==> src/rtl/pipe_skid_stage.sv <==
// Elastic pipeline stage: one payload word per cycle, 1-cycle latency, valid/ready on both sides.
// Two-entry skid keeps in_ready and out_valid register-driven; flush squashes both entries.
module pipe_skid_stage #(
  parameter int                    data_width  = 32,
  parameter logic [data_width-1:0] reset_value = '0
) (
  input  logic                  clk,
  input  logic                  rst,
  input  logic                  flush,
  input  logic                  in_valid,
  output logic                  in_ready,
  input  logic [data_width-1:0] in_data,
  output logic                  out_valid,
  input  logic                  out_ready,
  output logic [data_width-1:0] out_data,
  output logic [1:0]            occupancy
);

  logic                  main_valid;
  logic [data_width-1:0] main_data;
  logic                  skid_valid;
  logic [data_width-1:0] skid_data;

  logic push;
  logic pop;

  assign push = in_valid && !skid_valid;
  assign pop  = main_valid && out_ready;

  assign out_valid = main_valid;
  assign out_data  = main_data;
  assign in_ready  = !skid_valid;
  assign occupancy = {1'b0, main_valid} + {1'b0, skid_valid};

  // skid_valid only ever rises while main_valid is held, so the valid
  // pair encodes EMPTY/ONE/FULL directly.
  always_ff @(posedge clk or posedge rst) begin
    if (rst) begin
      main_valid <= 1'b0;
      skid_valid <= 1'b0;
      main_data  <= reset_value;
      skid_data  <= reset_value;
    end else if (flush) begin
      main_valid <= 1'b0;
      skid_valid <= 1'b0;
    end else if (!main_valid) begin
      if (push) begin
        main_data  <= in_data;
        main_valid <= 1'b1;
      end
    end else if (!skid_valid) begin
      if (push && pop) begin
        main_data <= in_data;
      end else if (push) begin
        skid_data  <= in_data;
        skid_valid <= 1'b1;
      end else if (pop) begin
        main_valid <= 1'b0;
      end
    end else if (pop) begin
      main_data  <= skid_data;
      skid_valid <= 1'b0;
    end
  end

endmodule

==> config.mk <==
export PLATFORM = ihp-sg13g2
export DESIGN_NAME = pipe_skid_stage
export DESIGN_NICKNAME = d
export VERILOG_FILES = /design/src/rtl/pipe_skid_stage.sv
export SDC_FILE = /design/constraint.sdc
export NUM_CORES = 1
export LEC_CHECK = 0
export BUFFER_PORTS_ARGS = -buffer_cell sg13g2_buf_4
export CAP_MARGIN = 10
export CORE_UTILIZATION = 37
export DETAILED_ROUTE_END_ITERATION = 8
export SLEW_MARGIN = 20
export SYNTH_ARGS = -nofsm -noshare
export SYNTH_HDL_FRONTEND = slang
export SYNTH_SLANG_ARGS = --single-unit
==> constraint.sdc <==
create_clock -name clk -period 1.7 [get_ports clk]
set_input_delay 0.17 -clock clk [delete_from_list [all_inputs] [get_ports clk]]
set_output_delay 0.17 -clock clk [all_outputs]
set_load 0.01 [all_outputs]
==> ihp-sg13g2_excerpts/config.mk <==
# Excerpt of ihp-sg13g2/config.mk
# The design's config.mk overrides what is set with ?=.
export DONT_USE_CELLS += \
sg13g2_lgcp_1 \
sg13g2_sighold \
sg13g2_slgcp_1 \
sg13g2_dfrbp_2
export MIN_ROUTING_LAYER    ?= Metal2
export MAX_ROUTING_LAYER    ?= Metal5
==> ihp-sg13g2_excerpts/tech.lef <==
# Excerpt of ihp-sg13g2/lef/sg13g2_tech.lef
LAYER Metal2
  TYPE ROUTING ;
  DIRECTION VERTICAL ;
  PITCH 0.48 ;
  WIDTH 0.20 ;
END Metal2
LAYER Metal3
  TYPE ROUTING ;
  DIRECTION HORIZONTAL ;
  PITCH 0.42 ;
  WIDTH 0.20 ;
END Metal3
LAYER Metal4
  TYPE ROUTING ;
  DIRECTION VERTICAL ;
  PITCH 0.48 ;
  WIDTH 0.20 ;
END Metal4
LAYER Metal5
  TYPE ROUTING ;
  DIRECTION HORIZONTAL ;
  PITCH 0.42 ;
  WIDTH 0.20 ;
END Metal5
# Excerpt of ihp-sg13g2/lef/sg13g2_stdcell.lef
SITE CoreSite
  CLASS CORE ;
  SIZE 0.48 BY 3.78 ;
END CoreSite
==> ihp-sg13g2_excerpts/setRC.tcl <==
# Excerpt of ihp-sg13g2/setRC.tcl
# Resistance in kohm and capacitance in pF, per um of wire. Final timing uses extracted values instead.
set_layer_rc -layer Metal2 -resistance 2.53519E-03 -capacitance 1.69121E-04
set_layer_rc -layer Metal3 -resistance 1.54329E-03 -capacitance 1.82832E-04
set_layer_rc -layer Metal4 -resistance 6.31424E-04 -capacitance 1.66454E-04
set_layer_rc -layer Metal5 -resistance 6.84051E-04 -capacitance 8.57431E-05
set_wire_rc -signal -resistance 2.07259E-03 -capacitance 1.73072E-04
set_wire_rc -clock -resistance 2.48603E-03 -capacitance 1.44812E-04
==> ihp-sg13g2_excerpts/cells.lib <==
/* Excerpt of the cell library that the flow read, with its values unchanged. Cells: for some kinds
   of gate, the type with the most total area after synthesis of the first run. It also covers part
   of the worst setup path after synthesis of the first run. Delay tables are given for some arcs of
   that path, cut to the rows and columns near its slews and loads. Where several tables fit an
   arc's edges, the slowest sets its delay; tables that set no delay on this path are left out.
   Other cells, attributes and tables are omitted. */
/* ihp-sg13g2/lib/sg13g2_stdcell_typ_1p20V_25C.lib */
library (sg13g2_stdcell_typ_1p20V_25C) {
  delay_model : table_lookup;
  capacitive_load_unit (1,pf);
  leakage_power_unit : "1pW";
  time_unit : "1ns";
  voltage_unit : "1V";
  input_threshold_pct_fall : 50;
  input_threshold_pct_rise : 50;
  nom_temperature : 25;
  nom_voltage : 1.2;
  output_threshold_pct_fall : 50;
  output_threshold_pct_rise : 50;
  slew_lower_threshold_pct_fall : 20;
  slew_lower_threshold_pct_rise : 20;
  slew_upper_threshold_pct_fall : 80;
  slew_upper_threshold_pct_rise : 80;
  operating_conditions (sg13g2_stdcell_typ_1p20V_25C) {
    process : 1;
    temperature : 25;
    voltage : 1.2;
  }
  lu_table_template (TIMING_DELAY_7x7ds1) {
    variable_1 : input_net_transition;
    variable_2 : total_output_net_capacitance;
  }
  cell (sg13g2_buf_8) {
    area : 23.5872;
    cell_leakage_power : 692.69;
    pin (X) {
      direction : "output";
      function : "A";
      max_capacitance : 2.4;
      timing () {
        related_pin : "A";
        timing_sense : positive_unate;
        timing_type : combinational;
        cell_rise (TIMING_DELAY_7x7ds1) {
          index_1 ("0.174, 0.3294, 0.6408");
          index_2 ("0.001, 0.1872");
          values ( \
            "0.118276, 0.194256", \
            "0.153844, 0.234287", \
            "0.202884, 0.292883" \
          );
        }
      }
    }
    pin (A) {
      direction : "input";
      capacitance : 0.00856578;
    }
  }
  cell (sg13g2_dfrbpq_1) {
    area : 48.9888;
    cell_leakage_power : 510.516;
    pin (Q) {
      direction : "output";
      function : "IQ";
      max_capacitance : 0.3;
      timing () {
        related_pin : "CLK";
        timing_sense : non_unate;
        timing_type : rising_edge;
        cell_rise (TIMING_DELAY_7x7ds1) {
          index_1 ("0.0186, 0.0966, 0.174");
          index_2 ("0.001, 0.0234, 0.039");
          values ( \
            "0.156312, 0.221556, 0.264872", \
            "0.193883, 0.259702, 0.303134", \
            "0.219552, 0.28525, 0.328671" \
          );
        }
      }
    }
    pin (CLK) {
      direction : "input";
      capacitance : 0.00276968;
    }
    pin (D) {
      direction : "input";
      capacitance : 0.00141962;
    }
    pin (RESET_B) {
      direction : "input";
      capacitance : 0.00508666;
    }
    ff (IQ,IQN) {
      clear : "RESET_B'";
      clocked_on : "CLK";
      next_state : "D";
    }
  }
  cell (sg13g2_inv_1) {
    area : 5.4432;
    cell_leakage_power : 63.0032;
    pin (Y) {
      direction : "output";
      function : "!(A)";
      max_capacitance : 0.3;
    }
    pin (A) {
      direction : "input";
      capacitance : 0.00286745;
    }
  }
  cell (sg13g2_mux2_1) {
    area : 18.144;
    cell_leakage_power : 246.339;
    pin (X) {
      direction : "output";
      function : "(!S*A0)+(S*A1)";
      max_capacitance : 0.3;
      timing () {
        related_pin : "S";
        timing_sense : negative_unate;
        timing_type : combinational;
        when : "(A0 * !A1)";
        cell_fall (TIMING_DELAY_7x7ds1) {
          index_1 ("0.0186, 0.0966");
          index_2 ("0.001, 0.0234");
          values ( \
            "0.138607, 0.204684", \
            "0.171992, 0.237997" \
          );
        }
      }
    }
    pin (A0) {
      direction : "input";
      capacitance : 0.00278055;
    }
    pin (A1) {
      direction : "input";
      capacitance : 0.00288461;
    }
    pin (S) {
      direction : "input";
      capacitance : 0.00505031;
    }
  }
  cell (sg13g2_nand2b_2) {
    area : 14.5152;
    pin (Y) {
      direction : "output";
      function : "!(!A_N*B)";
      max_capacitance : 0.6;
      timing () {
        related_pin : "B";
        timing_sense : negative_unate;
        timing_type : combinational;
        cell_fall (TIMING_DELAY_7x7ds1) {
          index_1 ("0.0966, 0.174, 0.3294");
          index_2 ("0.001, 0.0468, 0.078");
          values ( \
            "0.0485484, 0.170376, 0.237851", \
            "0.0602434, 0.206255, 0.277839", \
            "0.0761152, 0.262702, 0.346226" \
          );
        }
      }
    }
    pin (A_N) {
      direction : "input";
      capacitance : 0.00219968;
    }
    pin (B) {
      direction : "input";
      capacitance : 0.00561566;
    }
  }
  cell (sg13g2_nor4_2) {
    area : 21.7728;
    pin (Y) {
      direction : "output";
      function : "!(A+B+C+D)";
      max_capacitance : 0.6;
      timing () {
        related_pin : "D";
        timing_sense : negative_unate;
        timing_type : combinational;
        cell_rise (TIMING_DELAY_7x7ds1) {
          index_1 ("0.0186, 0.0966");
          index_2 ("0.001, 0.0468, 0.078");
          values ( \
            "0.0622659, 0.339914, 0.524625", \
            "0.0865372, 0.365531, 0.550956" \
          );
        }
      }
    }
    pin (A) {
      direction : "input";
      capacitance : 0.00575888;
    }
    pin (B) {
      direction : "input";
      capacitance : 0.00571716;
    }
    pin (C) {
      direction : "input";
      capacitance : 0.00567206;
    }
    pin (D) {
      direction : "input";
      capacitance : 0.00553397;
    }
  }
}
# Use of the excerpt's cells after synthesis of the first run
synth_cell_usage:
  columns: ["cell_type", "count", "total_area_um2"]
  rows:
  - ["dfrbpq_1", 66, 3233.3]
  - ["mux2_1", 95, 1723.7]
  - ["buf_8", 3, 70.8]
  - ["inv_1", 4, 21.8]
  - ["nor4_2", 1, 21.8]
  - ["nand2b_2", 1, 14.5]
  - ["other types (11)", 17, 183.2]
  - ["total", 187, 5269.0]

# Worst setup path after synthesis of the first run, arc by arc
# OpenSTA, ideal clock, no wires.
synth_launch:
  path_kind: "reg2reg"
  launch_clk_at_ns: 0.0000
synth_arcs:
  columns: ["cell_type", "arc", "edges", "input_transition_ns", "output_load_pF", "cell_delay_ns", "out_arrival_ns"]
  rows:
  - ["dfrbpq_1", "CLK -> Q", "rise -> rise", 0.0000, 0.0388, 0.2551, 0.2551]
  - ["nand2b_2", "B -> Y", "rise -> fall", 0.1646, 0.0082, 0.0814, 0.3364]
  - ["nor4_2", "D -> Y", "fall -> rise", 0.0611, 0.0363, 0.2901, 0.6265]
  - ["buf_8", "A -> X", "rise -> rise", 0.3588, 0.0510, 0.1803, 0.8068]
  - ["mux2_1", "S -> X", "rise -> fall", 0.0522, 0.0014, 0.1542, 0.9610]
synth_capture:
  arrival_time_ns: 0.9610
  t_required_ns: 1.5784
  path_slack_ns: 0.6173

==> impl_metrics.yaml, run 1 <==
outcome:
  outcome: "finished, violations left"
  violations: "max-fanout violations"
detailed_routing:
  drt_iter0_markers: 45
  num_vias: 1776
  ant_nets: 0
  wl_mm: 9.14
  wl_per_cell_um: 29.3
  drc: 0
  viasPerCell: 5.69
  drtPass1Iterations: 2
timing:
  skew_ns: 0.00389
  period_share_pct: 78.7
  worstMarginPinSlew_ns: 0.382
  drv_fanout: 1
  rsz0062_at_grt: "no"
  setup_tns_ns: 0
  drv_slew: 0
  setup_viol: 0
  max-slew-margin-rel_pct: 84.8
  hold_viol_final: 0
  fin_crit_ns: 1.34
  fmax_ghz: 0.748
critical_path:
  r2r_slack_ns: 0.46
  crit_path_max_incr_delay_ns: 0.28
  r2r-start: "out_valid"
  crit_path_start: "out_valid"
  cp_num_buf_inv: 3
  r2r-end: "out_data[6]"
  crit_chain: "nand2_2 -> buf_1 -> inv_1 -> buf_4"
  reg2reg_depth: 4
  critPathKind: "register to primary output"
  worst_ep_required_time_ns: 1.53
  crit_arrival_ns: 1.17
  worst-path-max-fanout: 8
  crit_slowest_cell: "dfrbpq_1"
  cp-end-kind: "primary output"
  path_depth: 4
  critPathTopFamily: "buffers and inverters"
  crit_end: "occupancy[1]"
  cp-start-kind: "register"
floorplan:
  die_x_um: 154
  rows: 31
  die-area_mm2: 0.0238
  io_pins: 73
  n_tap_cell: 0
  core-area_mm2: 0.0139
  die_h_um: 154
  start_util_pct: 37.8
yosys:
  ys_types: 17
  ys_seq_area_share_pct: 61.4
  synth-simple-area-share_pct: 1.58
  synth_area_mm2: 0.00527
  synth-compound-area-share_pct: 0.481
  synthXorXnorAreaFrac_pct: 0.275
  yosysWarnings: 1
  ys_ff_latch: 66
  synthCells: 187
  postSynthNetCount: 224
  synth_comb_area_leader: "multiplexers"
  muxShareOfSynthArea_pct: 33.5
  avgSynthCellArea_um2: 28.2
clocking:
  cts_setup_buffers: 0
  cts-buffers-inserted: 17
  htree_levels: 4
  cts_hold_buf: 2
  max-clock-path-buffers: 2
  cts.sinks: 66
  cts-root-buf: "buf_4"
  cts_tree: "built"
  cts_resized: 0
  clk_pin_slew_worst_paths_ns: 0.03
  insertion_delay_ns: 0.33
job:
  cap_violations: 0
power_and_ir_drop:
  ir_drop_uv: 6270
  power_density_mw_per_mm2: 642
  leakagePower_nw: 491
  p_total_mw: 4.50
final_layout:
  drive_above_1_share_pct: 33.3
  utilization_pct: 50.2
  area_growth_pct: 33.0
  n_antenna_cell: 0
  finalNetCount: 337
grt:
  grt_pass1_wl_mm: 14.1
  grt_pass1_vias: 2056
  grt_max_degree: 17
  grt.total_usage_pct: 5.52
  antenna_found_initial: 0
  grt-ovfl-total: 0
placement:
  place_hpwl_mm: 6.91
  io_buffers: 72
  place.gp.congestion: 0.499
min_path:
  hp-class: "input port to register"
==> kinds of logic (layout without fill, tap and decap cells) <==
family | after synthesis | count (layout)
AOI/OAI and AO/OA | 2 | 2
xor gates and xnor gates | 1 | 1
buffers and inverters | 14 | 139
DFF | 66 | 66
muxes | 97 | 97
and+or+nand+nor | 7 | 7
==> final cells by class <==
type | instances | area (um2)
Timing Repair Buffer | 104 | 1400
Clock inverter | 14 | 76.2
Clock buffer | 17 | 392
Fill cell | 771 | 6940
Multi-Input combinational cell | 107 | 1890
Inverter | 4 | 21.8
Sequential cell | 66 | 3230
==> metal layers <==
metal   global-route usage [%]  vias up  wire [um]
Metal1                       -      969          -
Metal5                       0        -          0
Metal3                    9.95        6       4460
Metal4                       0        0         30
Metal2                    12.4      801       4640
==> synth_stat cells <==
cell	n	area share, %
inv_1	4	0.41
nor4_2	1	0.41
mux2_1	95	33
nand2b_2	1	0.28
nand3b_1	1	0.24
buf_1	4	0.55
nor2_1	1	0.14
xor2_1	1	0.28
buf_8	3	1.3
dfrbpq_1	66	61
nand2_2	1	0.21
a221oi_1	1	0.28
nand2b_1	1	0.17
mux2_2	2	0.76
buf_2	3	0.52
nand2_1	1	0.14
a22oi_1	1	0.21
==> state kept, by name (all words and copies together) (netlist names) <==
register / cells
out_data: 32
out_valid: 1
skid_data: 32
skid_valid: 1
==> through the flow <==
stage                     area, um2  hold slack (ns)  std cells  setup WS, ns
after floorplan                5270            0.226        187         0.168
after global placement         6440            0.308        275         0.504
after detailed placement       6440            0.309        275         0.443
after CTS                      6940           0.0159        308         0.315
after global routing           7010         0.000539        312         0.206
final                          7010           0.0289        312         0.363
==> cells in the final DEF, fill, tap and decap left out, drive strengths merged <==
master / instances
a22oi: 1
dlygate4sd3: 6
mux2: 97
nand3b: 1
nand2: 2
xor2: 1
nand2b: 2
dfrbpq: 66
buf: 115
nor2: 1
a221oi: 1
nor4: 1
inv: 18
==> how the worst min path moves through the flow <==
stage	slack, ns	start	to	cells after the start
2_1_floorplan	0.23	flush	skid_valid	1
3_3_place_gp	0.31	skid_data[2]	skid_data[2]	1
3_5_place_dp	0.31	skid_data[2]	skid_data[2]	1
4_1_cts	0.02	in_data[19]	skid_data[19]	2
5_1_grt	0.0005	in_data[21]	skid_data[21]	2
6_report	0.03	in_data[19]	skid_data[19]	2
==> report_power, final <==
group          switching (mW)  internal, mW
Combinational           0.183         0.425
Sequential              0.129          2.57
Clock                   0.456         0.733
Total                   0.768          3.73
Note: power is estimated with default switching activity, not from simulation.
==> run 2: changes to the inputs <==
--- a/config.mk
+++ b/config.mk
@@ -5,6 +5,7 @@
 export SDC_FILE = /design/constraint.sdc
 export NUM_CORES = 1
 export LEC_CHECK = 0
+export ABC_AREA = 1
 export BUFFER_PORTS_ARGS = -buffer_cell sg13g2_buf_4
 export CAP_MARGIN = 10
 export CORE_UTILIZATION = 37
==> constraint.sdc (replaced) <==
create_clock -name clk -period 1.1 [get_ports clk]
set_input_delay 0.11 -clock clk [delete_from_list [all_inputs] [get_ports clk]]
set_output_delay 0.11 -clock clk [all_outputs]
set_load 0.01 [all_outputs]
==> run 2 against run 1 <==
Against the previous run: flip-flop and latch count unchanged; routed wire length increased by 35%; final area increased by 18%; clock-buffer cell count unchanged; clock power increased by 55%; the flow still finishes with violations (max-fanout violations); combinational power increased by 53%; synthesized cell count increased by 110%; sequential share of layout area decreased by 7.1 points.
==> impl_metrics.yaml, run 2 <==
detailed_routing:
  num_vias: 3020
  drt_iter0_markers: 172
  wl_mm: 12.3
  wl_per_cell_um: 21.4
  drc: 0
  drtPass1Iterations: 4
  ant_nets: 0
  viasPerCell: 5.26
yosys:
  avgSynthCellArea_um2: 14.5
  muxShareOfSynthArea_pct: 0
  ys_ff_latch: 66
  netlist.area_leader.share_pct: 55.4
  yosysWarnings: 1
  yosys_most_used_dff: "dfrbpq_1"
  synth-simple-area-share_pct: 31.5
  synth_comb_area_leader: "simple AND/OR/NAND/NOR gates"
  synthCells: 402
  netlist_top_cells_count: "nand2_1 (163), dfrbpq_1 (66), nand3_1 (64)"
  synth_top_area_cell: "dfrbpq_1"
  ys_seq_area_share_pct: 55.4
  synthXorXnorAreaFrac_pct: 0.249
  synth_area_mm2: 0.00583
  synthTopCellsByArea: "dfrbpq_1 (55%), nand2_1 (20%), nand3_1 (10%)"
  ys_types: 15
  yosysMostFrequentCell: "nand2_1"
  synth-compound-area-share_pct: 5.44
  postSynthNetCount: 439
job:
  cap_violations: 0
timing:
  hold_viol_final: 0
  setup_viol: 0
  period_share_pct: 93.9
  fin_crit_ns: 1.03
  hold_ws_ns: 0.0524
  worstMarginPinSlew_ns: 0.210
  drv_slew: 0
  rsz0062_at_grt: "yes"
  setup_tns_ns: 0
  drv_fanout: 1
  skew_ns: 0.00333
  max-slew-margin-rel_pct: 91.6
  fmax_ghz: 0.968
power_and_ir_drop:
  leakagePower_nw: 488
  power_density_mw_per_mm2: 822
  ir_drop_uv: 21100
floorplan:
  die_h_um: 161
  core-area_mm2: 0.0152
  die-area_mm2: 0.0258
  n_tap_cell: 0
  start_util_pct: 38.5
  die_x_um: 161
  io_pins: 73
  rows: 32
grt:
  grt_max_degree: 17
  grt_pass1_vias: 3256
  antenna_found_initial: 0
  grt_pass1_wl_mm: 20.1
  grt-ovfl-total: 0
  grt.total_usage_pct: 6.79
critical_path:
  r2r_slack_ns: 0.07
  crit_arrival_ns: 0.92
  r2r-start: "out_valid"
  cp-end-kind: "primary output"
  r2r-end: "out_data[22]"
  reg2reg_depth: 7
  worst-path-max-fanout: 7
  critPathKind: "register to primary output"
  cp-start-kind: "register"
  worst_ep_required_time_ns: 0.99
clocking:
  cts-root-buf: "buf_4"
  cts.sinks: 66
  htree_levels: 4
  insertion_delay_ns: 0.33
  max-clock-path-buffers: 2
  clk_pin_slew_worst_paths_ns: 0.03
  cts_tree: "built"
  cts-buffers-inserted: 17
final_layout:
  final_common_cell: "nand2_1"
  finalNetCount: 599
  area_growth_pct: 42.0
  drive_above_1_share_pct: 22.0
  fin_area_mm2: 0.00828
  n_antenna_cell: 0
  fin_cells: 574
  layout_common_cells: "nand2_1 (163), buf_4 (75), nand3_1 (64), dfrbpq_1 (64), inv_1 (50)"
placement:
  place.gp.congestion: 0.494
  dpl_cell_area_mm2: 0.00715
  post-place-cells: 507
  io_buffers: 72
  place_hpwl_mm: 9.41
outcome:
  violations: "max-fanout violations"
  outcome: "finished, violations left"
min_path:
  hp-class: "input port to asynchronous set/reset pin"
## run 2: worst max-delay path by stage
stage / from / end / cells past startpoint
2_1_floorplan: out_valid / skid_data[10] / 8
3_3_place_gp: skid_valid / out_data[10] / 6
3_5_place_dp: out_valid / skid_data[27] / 6
4_1_cts: out_valid / occupancy[0] / 4
5_1_grt: out_valid / out_data[22] / 7
6_report: skid_valid / occupancy[0] / 4
## run 2: repair_timing
action	in CTS	in global routing
gates resized for setup	12	18
setup buffers	3	0
hold endpoints to repair	34	0
pin swaps	1	0
cloned	0	0
setup endpoints to repair	3	30
hold buffers	33	0
## run 2: cell type report
cell class | count | area, um2
flip-flops and latches | 66 | 3240
repair buffers | 168 | 2190
fillers | 863 | 6870
multi-input cells | 271 | 2180
clock inverters | 14 | 76.2
clock buffers | 17 | 392
inverters | 38 | 210
## run 2: power by group
part	internal [mW]	total, mW	switching [mW]
Clock	1.13	1.85	0.717
Combinational	0.516	0.933	0.417
Sequential	3.86	4.02	0.163
## run 2: logic make-up (layout without fill, tap and decap cells)
group                     after synthesis  count (layout)
xor gates and xnor gates                1               1
AOI/OAI and AO/OA                      35              35
buffers and inverters                  65             237
DFF                                    66              66
and+or+nand+nor                       235             235
## run 2: routing by layer
metal / vias to the layer above / wire (um) / GRT usage [%]
Metal4: 0 / 155 / 0
Metal1: 1645 / - / -
Metal2: 1337 / 6730 / 17.3
Metal3: 38 / 5420 / 10.6
Metal5: - / 0 / 0
## run 2: stage by stage
step / power, mW / setup slack [ns] / util [%]
3_3_place_gp: 4.88 / 0.0504 / 47.2
4_1_cts: 6.84 / 0.0222 / 54.3
6_report: 6.81 / 0.0670 / 54.7
3_5_place_dp: 4.90 / 0.0378 / 47.2
2_1_floorplan: 4.40 / 0.134 / -
5_1_grt: 7.10 / -0.00363 / 54.7
## run 2: critical path, cell delays in order, from the launching register on
cell      delay [ns]
dfrbpq_2        0.22
buf_8           0.09
buf_8           0.08
xor2_1          0.10
buf_4           0.10
==> run 3: changes to the inputs <==
--- a/config.mk
+++ b/config.mk
@@ -7,7 +7,7 @@
 export LEC_CHECK = 0
 export ABC_AREA = 1
 export BUFFER_PORTS_ARGS = -buffer_cell sg13g2_buf_4
-export CAP_MARGIN = 10
+export CORE_MARGIN = 24
 export CORE_UTILIZATION = 37
 export DETAILED_ROUTE_END_ITERATION = 8
 export SLEW_MARGIN = 20
==> constraint.sdc (replaced) <==
create_clock -name clk -period 1.1 [get_ports clk]
set_input_delay 0.22 -clock clk [delete_from_list [all_inputs] [get_ports clk]]
set_output_delay 0.22 -clock clk [all_outputs]
set_load 0.01 [all_outputs]
==> run 3 against run 2 <==
Against the previous run: the run still ends with max-fanout violations unresolved; final area down 2.3%; die area rose by 17%; combinational power is 2.3% lower; critical path depth decreased by 1; clock power about the same; hold slack worse by 0.018 ns; power is 0.23% lower; via count down 1.8%; sequential power barely moved; critical endpoint unchanged; highest routed layer unchanged.
==> impl_metrics.yaml, run 3 (synthesis results as in run 2) <==
floorplan:
  n_tap_cell: 0
  start_util_pct: 38.5
  die_x_um: 174
  rows: 32
  die-area_mm2: 0.0301
  core-area_mm2: 0.0152
  die_h_um: 174
  io_pins: 73
final_layout:
  multi_input_area_mm2: 0.00218
  layout_common_cells: "nand2_1 (161), buf_4 (81), nand3_1 (64), dfrbpq_1 (64), inv_1 (50)"
  regArea_mm2: 0.00324
  area_growth_pct: 38.8
  drive_above_1_share_pct: 24.6
  n_antenna_cell: 0
  n_fill_cell: 871
  final_common_cell: "nand2_1"
  finalNetCount: 582
timing:
  skew_ns: 0.00356
  drv_fanout: 1
  period_share_pct: 98.1
  max-slew-margin-rel_pct: 89.4
  fin_ws_ns: 0.0206
  hold_viol_final: 0
  worstMarginPinSlew_ns: 0.266
  setup_viol: 0
  rsz0062_at_grt: "yes"
  fin_crit_ns: 1.08
  fmax_ghz: 0.926
  hold_ws_ns: 0.0340
  drv_slew: 0
critical_path:
  r2r-start: "skid_valid"
  path_depth: 3
  cp-end-kind: "primary output"
  crit_slowest_cell: "dfrbpq_2"
  cp_num_buf_inv: 2
  worst_ep_required_time_ns: 0.88
  cp-start-kind: "register"
  crit_path_start: "out_valid"
  crit_arrival_ns: 0.86
  critPathKind: "register to primary output"
  worst-path-max-fanout: 4
  critPathTopFamily: "flip-flops"
  crit_chain: "buf_8 -> xor2_1 -> buf_4"
  crit_path_max_incr_delay_ns: 0.22
  reg2reg_depth: 7
placement:
  place.gp.congestion: 0.514
  io_buffers: 72
  place_hpwl_mm: 9.84
  dp_slack_ns: -0.00214
grt:
  grt.total_usage_pct: 5.77
  grt_pass1_wl_mm: 19.9
  antenna_found_initial: 0
  grt_pass1_vias: 3013
  grt_max_degree: 17
  grt-ovfl-total: 0
outcome:
  violations: "max-fanout violations"
  outcome: "finished, violations left"
detailed_routing:
  drc: 0
  drtPass1Iterations: 4
  ant_nets: 0
  wl_per_cell_um: 22.9
  wl_mm: 12.8
  viasPerCell: 5.32
  drt_iter0_markers: 97
  num_vias: 2966
clocking:
  max-clock-path-buffers: 2
  htree_levels: 4
  clk_pin_slew_worst_paths_ns: 0.03
  cts.sinks: 66
  cts_tree: "built"
  cts_hold_buf: 0
  cts-buffers-inserted: 17
  insertion_delay_ns: 0.33
  cts-root-buf: "buf_4"
min_path:
  hold_path_depth: 2
  hold_start: "flush"
  hp-class: "input port to register"
power_and_ir_drop:
  power_density_mw_per_mm2: 839
  ir_drop_uv: 10700
  leakagePower_nw: 499
job:
  cap_violations: 0
==> run 3: layout make-up <==
class	count	area share, %
sequential	66	40.0
multi-input combinational	271	27.0
timing repair buffer	151	24.5
clock buffer	17	4.84
inverter	38	2.73
clock inverter	14	0.941
==> run 3: timing repair <==
item / 4_1_cts / 5_1_grt
setup endpoints to repair: 4 / 32
resized for setup: 13 / 26
setup buffers: 1 / 18
pin swaps: 1 / 4
==> run 3: path summary, 6_finish.rpt <==
check | to | slack (ns)
worst max-delay path | occupancy[0] | 0.02
worst min-delay path | out_valid | 0.03
worst max register to register | out_data[28] | 0.07
worst min register to register | out_data[1] | 0.29
max in group asynchronous | skid_data[18] | 0.46
min in group asynchronous | out_data[21] | 0.14
==> run 3: layer usage <==
layer	vias to the layer above	wire, um	track usage (%)	share of wire [%]
Metal5	-	0	0	0
Metal4	0	146	0	1.1
Metal3	39	5680	9.58	45
Metal2	1306	6920	14.0	54
Metal1	1621	-	-	-
==> run 3: report_power, final <==
group,internal (mW),total (mW),switching [mW]
Sequential,3.86,4.03,0.168
Combinational,0.495,0.912,0.417
Clock,1.13,1.85,0.716
==> run 3: worst register-to-register path, stage delays in order (launching register included) <==
cell and delay [ns]:
dfrbpq_2 0.21, nor2_1 0.13, nand2_1 0.09, nand2_1 0.10
buf_2 0.13, buf_2 0.12, nand3_1 0.09, nand2_1 0.06
==> run 3: metrics by stage <==
stage | setup TNS [ns] | instance area, um2 | total power, mW | util (%) | cells
finish | 0 | 8090 | 6.79 | 53.4 | 557
global route | -0.151 | 8090 | 7.09 | 53.4 | 557
CTS | -0.0884 | 7800 | 6.80 | 51.4 | 540
detailed placement | -0.00214 | 7270 | 4.93 | 48.0 | 508
global placement | 0 | 7260 | 4.90 | 47.9 | 507
floorplan | 0 | 5830 | 4.40 | - | 402
